--- src/rtl/mips_pkg.sv ---
// Shared MIPS datapath constants used by the register file, ALU and control.
package mips_pkg;

  localparam int DATA_W_DEFAULT = 32;  // architectural register width
  localparam int ADDR_W_DEFAULT = 5;   // 32 architectural registers

  // Hard-wired zero register index ($zero)
  localparam int unsigned REG_ZERO = 0;

endpackage : mips_pkg

--- src/rtl/regfile_read_port.sv ---
// One combinational register-file read port: index decode, $zero forcing and,
// when REGFILE_BYPASS_EN is defined, a write-through bypass mux.
module regfile_read_port
  import mips_pkg::*;
#(
  parameter int DATA_W = DATA_W_DEFAULT,
  parameter int ADDR_W = ADDR_W_DEFAULT
) (
  input  logic [ADDR_W-1:0] rd_idx,
  input  logic [DATA_W-1:0] regs [2**ADDR_W],
  input  logic              wr_en,    // write really happens this edge (RegWrite && !rst)
  input  logic [ADDR_W-1:0] wr_idx,
  input  logic [DATA_W-1:0] wr_data,
  output logic [DATA_W-1:0] rd_data
);

`ifndef REGFILE_BYPASS_EN
  // Write-port inputs only feed the bypass mux; keep them visibly consumed.
  logic unused_bypass;
  assign unused_bypass = ^{wr_en, wr_idx, wr_data};
`endif

  // Select stored value, optionally forward the in-flight write, then force $zero.
  always_comb begin
    // NOTE: assigning a default first guarantees every path drives rd_data, so no latch.
    rd_data = regs[rd_idx];
`ifdef REGFILE_BYPASS_EN
    if (wr_en && (wr_idx == rd_idx)) begin
      rd_data = wr_data;
    end
`endif
    // Applied last so neither storage nor bypass can ever leak through index 0.
    if (rd_idx == ADDR_W'(REG_ZERO)) begin
      rd_data = '0;
    end
  end

endmodule : regfile_read_port

--- src/rtl/register_file.sv ---
// MIPS-style register file: 2**ADDR_W x DATA_W, two combinational read ports,
// one synchronous write port, $zero hard-wired, synchronous active-high reset.
// Optional macro REGFILE_BYPASS_EN enables same-cycle write-through on reads.
module register_file
  import mips_pkg::*;
#(
  parameter int DATA_W = DATA_W_DEFAULT,
  parameter int ADDR_W = ADDR_W_DEFAULT
) (
  input  logic              clk,
  input  logic              rst,
  input  logic              RegWrite,
  input  logic [ADDR_W-1:0] read_reg1,
  input  logic [ADDR_W-1:0] read_reg2,
  input  logic [ADDR_W-1:0] write_reg,
  input  logic [DATA_W-1:0] write_data,
  output logic [DATA_W-1:0] read_data1,
  output logic [DATA_W-1:0] read_data2
);

  localparam int NUM_REGS = 2**ADDR_W;

  logic [DATA_W-1:0] regs_q [NUM_REGS];
  logic [DATA_W-1:0] regs_d [NUM_REGS];
  logic              wr_en;

  // Reset wins over RegWrite; the same qualified enable gates the bypass.
  assign wr_en = RegWrite && !rst;

  // Next-state of the array: at most one register updated, $zero never written.
  always_comb begin
    regs_d = regs_q;
    if (wr_en && (write_reg != ADDR_W'(REG_ZERO))) begin
      regs_d[write_reg] = write_data;
    end
    regs_d[REG_ZERO] = '0;
  end

  // Storage update with synchronous clear.
  always_ff @(posedge clk) begin
    if (rst) begin
      // NOTE: the array is reset on purpose (software expects zeroed registers);
      // this keeps it in flops rather than an inferred RAM, which is acceptable here.
      for (int i = 0; i < NUM_REGS; i++) begin
        // NOTE: non-blocking assignment for all state so every flop samples pre-edge values.
        regs_q[i] <= '0;
      end
    end else begin
      regs_q <= regs_d;
    end
  end

  regfile_read_port #(
    .DATA_W (DATA_W),
    .ADDR_W (ADDR_W)
  ) u_rd_port1 (
    .rd_idx  (read_reg1),
    .regs    (regs_q),
    .wr_en   (wr_en),
    .wr_idx  (write_reg),
    .wr_data (write_data),
    .rd_data (read_data1)
  );

  regfile_read_port #(
    .DATA_W (DATA_W),
    .ADDR_W (ADDR_W)
  ) u_rd_port2 (
    .rd_idx  (read_reg2),
    .regs    (regs_q),
    .wr_en   (wr_en),
    .wr_idx  (write_reg),
    .wr_data (write_data),
    .rd_data (read_data2)
  );

endmodule : register_file

--- config.mk ---
export PLATFORM = ihp-sg13g2
export DESIGN_NAME = register_file
export DESIGN_NICKNAME = d
export VERILOG_FILES = /design/src/rtl/mips_pkg.sv /design/src/rtl/regfile_read_port.sv /design/src/rtl/register_file.sv
export SDC_FILE = /design/constraint.sdc
export NUM_CORES = 2
export LEC_CHECK = 0
export BUFFER_PORTS_ARGS = -buffer_cell sg13g2_buf_2
export CAP_MARGIN = 20
export CORE_ASPECT_RATIO = 0.5
export CORE_MARGIN = 35
export CORE_UTILIZATION = 45
export DETAILED_ROUTE_END_ITERATION = 6
export GPL_ROUTABILITY_DRIVEN = 0
export PLACE_DENSITY = 0.72
export SYNTH_ARGS = -nofsm -noshare
export SYNTH_HDL_FRONTEND = slang
export SYNTH_HIERARCHICAL = 1
export SYNTH_SLANG_ARGS = --single-unit
export TNS_END_PERCENT = 50
--- constraint.sdc ---
create_clock -name clk -period 1.4 [get_ports clk]
set_clock_uncertainty 0.2 [all_clocks]
set_input_delay 0.28 -clock clk [delete_from_list [all_inputs] [get_ports clk]]
set_output_delay 0.28 -clock clk [all_outputs]
set_load 0.02 [all_outputs]
==> metrics <==
hold depth 3; WL/cell roughly 40 um; synthesized area 114000 um2; max-fanout violation count 1; Yosys top cell area share 0.425; Tap Count 0; max incr delay on CP about 370 ps; number of nets with antenna violations after routing 0; max-slew violations 0; biggest area consumer among synthesized cells dfrbpq_1; pre-CTS setup slack -1390 ps; Area Growth Syn to Fin 29.2%; Sum Neg Setup Slack -45210 ps; DR vias/cell 6.45; largest net degree at the start of global routing 17; IO Pins 114; RSZ-0062 raised after global routing true; Row Count 93; H-Tree Depth 5; fillers roughly 12000; clock tree from TritonCTS built; Core Util, Final 0.589; Commonest cells post-synth 1222 x mux2_1, 1118 x nor2b_1, 992 x dfrbpq_1; setup violators final 73; largest reg by FF count regs_q; Max-Cap Viols 0; Initial DRC Count 3531; Crit. path cell count 11; Worst-path clk slew 20 ps; full die area 334000 um2; vias in the first global route 50800; share of layout cells above drive strength 1 0.170; via count 51200; DRC 0; status finished with violations; dpl hpwl 247000 um; grt ovf 0; Final WS setup -970 ps; CP required 920 ps; number of buffers created by CTS 173; IR drop worst, VDD 26.3 mV; nets 7992; WP data arrival about 1900 ps; Hold WC Path Type input pin to register; Final min period between 2000 and 2500 ps; R2R depth 4; first-pass GRT wire length 448000 um; Core Region between 200000 and 300000 um2; WL final 322000 um; most frequent cell after synthesis mux2_1; Metal3 wire len about 160000 um; Final Hold Vio Count 0; startpoint types input pin; Most used DFF post-synth dfrbpq_1; cell type group with the largest total delay on the critical path buffers and inverters; Netlist cell types 31; Mean Syn Cell Area 21.5 um2; port bufs between 100 and 150; Seq cells post-synth 992; top flop regs regs_q (992); Worst Path Buf+Inv 6; Slew HR 0.782; Synth area leaders dfrbpq_1 43%, mux2_1 19%, mux4_1 11%, nor2b_1 8.9%, buf_8 3.1%; Max clock buf depth 4; total power 73.8 mW; Highest Clock Rate 422 MHz; CTS root buffer buf_16; die width 783 um; Skew-Pair Late Insertion Delay 430 ps; Metal4 Wirelength 18200 um; WL Metal2 about 150000 um; Initial Util 0.456; All-Layer GR Usage 0.119; Pwr Density 500 nW/um2; initial antenna violation count 8; Worst Path Max Fanout 7; Post-Place Cells 7647; Synth warnings 5; Largest register FFs 992; Pleak 7750 nW; crit end category output port; failing checks fanout limit, setup timing; Vert. Die Dim 426 um; drt first pass iters 5; post-route insts no fill 7945; crit path kind input pin to output port; # clock sinks 992; sequential share of the synthesized area 0.425; crit-path cells buf_4, nor2b_2, buf_8, nand2_2, buf_2, o21ai_1, a221oi_1, buf_2, a221oi_1, buf_2, buf_2; CP max stage cell a221oi_1; Syn Inst Count around 5300; fin crit share 1.69; Crit path top cell by count buf_2; slew at the pin closest to its max-slew limit 546 ps
worst paths after layout:
kind	start	endpoint	slack, ps
max	read_reg1[3]	read_data1[23]	-970
min	write_data[0]	regs_q[672]	80
max reg2reg	regs_q[290]	regs_q[290]	510
min reg2reg	regs_q[559]	regs_q[559]	190
timing repair:
action / 4_1_cts / 5_1_grt
resized for setup: 297 / 209
hold endpoints to repair: 191 / 0
hold buffers: 29 / 0
endpoints found under the setup margin: 67 / 80
setup buffers: 69 / 41
pin swaps: 92 / 96
report_power, final:
group          switching [mW]  internal (mW)  total [mW]
logic                    3.45           3.59        7.04
clock network            9.56           18.4        28.0
registers              0.0885           38.6        38.7
total                    13.1           60.7        73.8
metal layers:
layer	up-vias	part of all wire	track usage
Metal1	24500	-	-
Metal2	24300	0.46	0.262
Metal3	2359	0.48	0.213
Metal4	108	0.057	0.00411
Metal5	-	0.0041	0.000490
per-stage QoR:
stage          hold WS [ps]  area (um2)
2_1_floorplan           168      122000
3_3_place_gp            180      134000
3_5_place_dp            183      134000
4_1_cts                42.3      146000
5_1_grt                29.7      148000
6_report               75.7      148000
layout by cell type (no fill, tap or decap), types with 144 or more instances in the layout:
cell         n
a221oi_1   174
buf_8      334
tiehi      992
buf_16     317
a21oi_1    170
o21ai_1    264
mux2_1    1213
nor2b_1   1109
mux4_1     330
nand2b_1   144
dfrbpq_1   956
buf_4      181
buf_2      376
buf_1      968
final cells by class:
type	instances	area [um2]	area share
Antenna cell	1	5.44	0.0000369
Clock buffer	177	8030	0.0544
Inverter	9	94.3	0.000639
Multi-Input combinational cell	3682	55400	0.375
Sequential cell	992	48700	0.330
Tie cell	1056	7660	0.0519
Timing Repair Buffer	2028	27800	0.188
cells by family after synthesis:
family / synth area share
mux: 0.304
buf+inv: 0.0929
simple gates: 0.117
other cells: 0.000127
flops: 0.425
compound gates: 0.0612
tightest hold or removal path, stage by stage:
cell and delay (ps):
buf_2 100, buf_2 150, mux2_1 130
(Power assumes the default switching activity.)
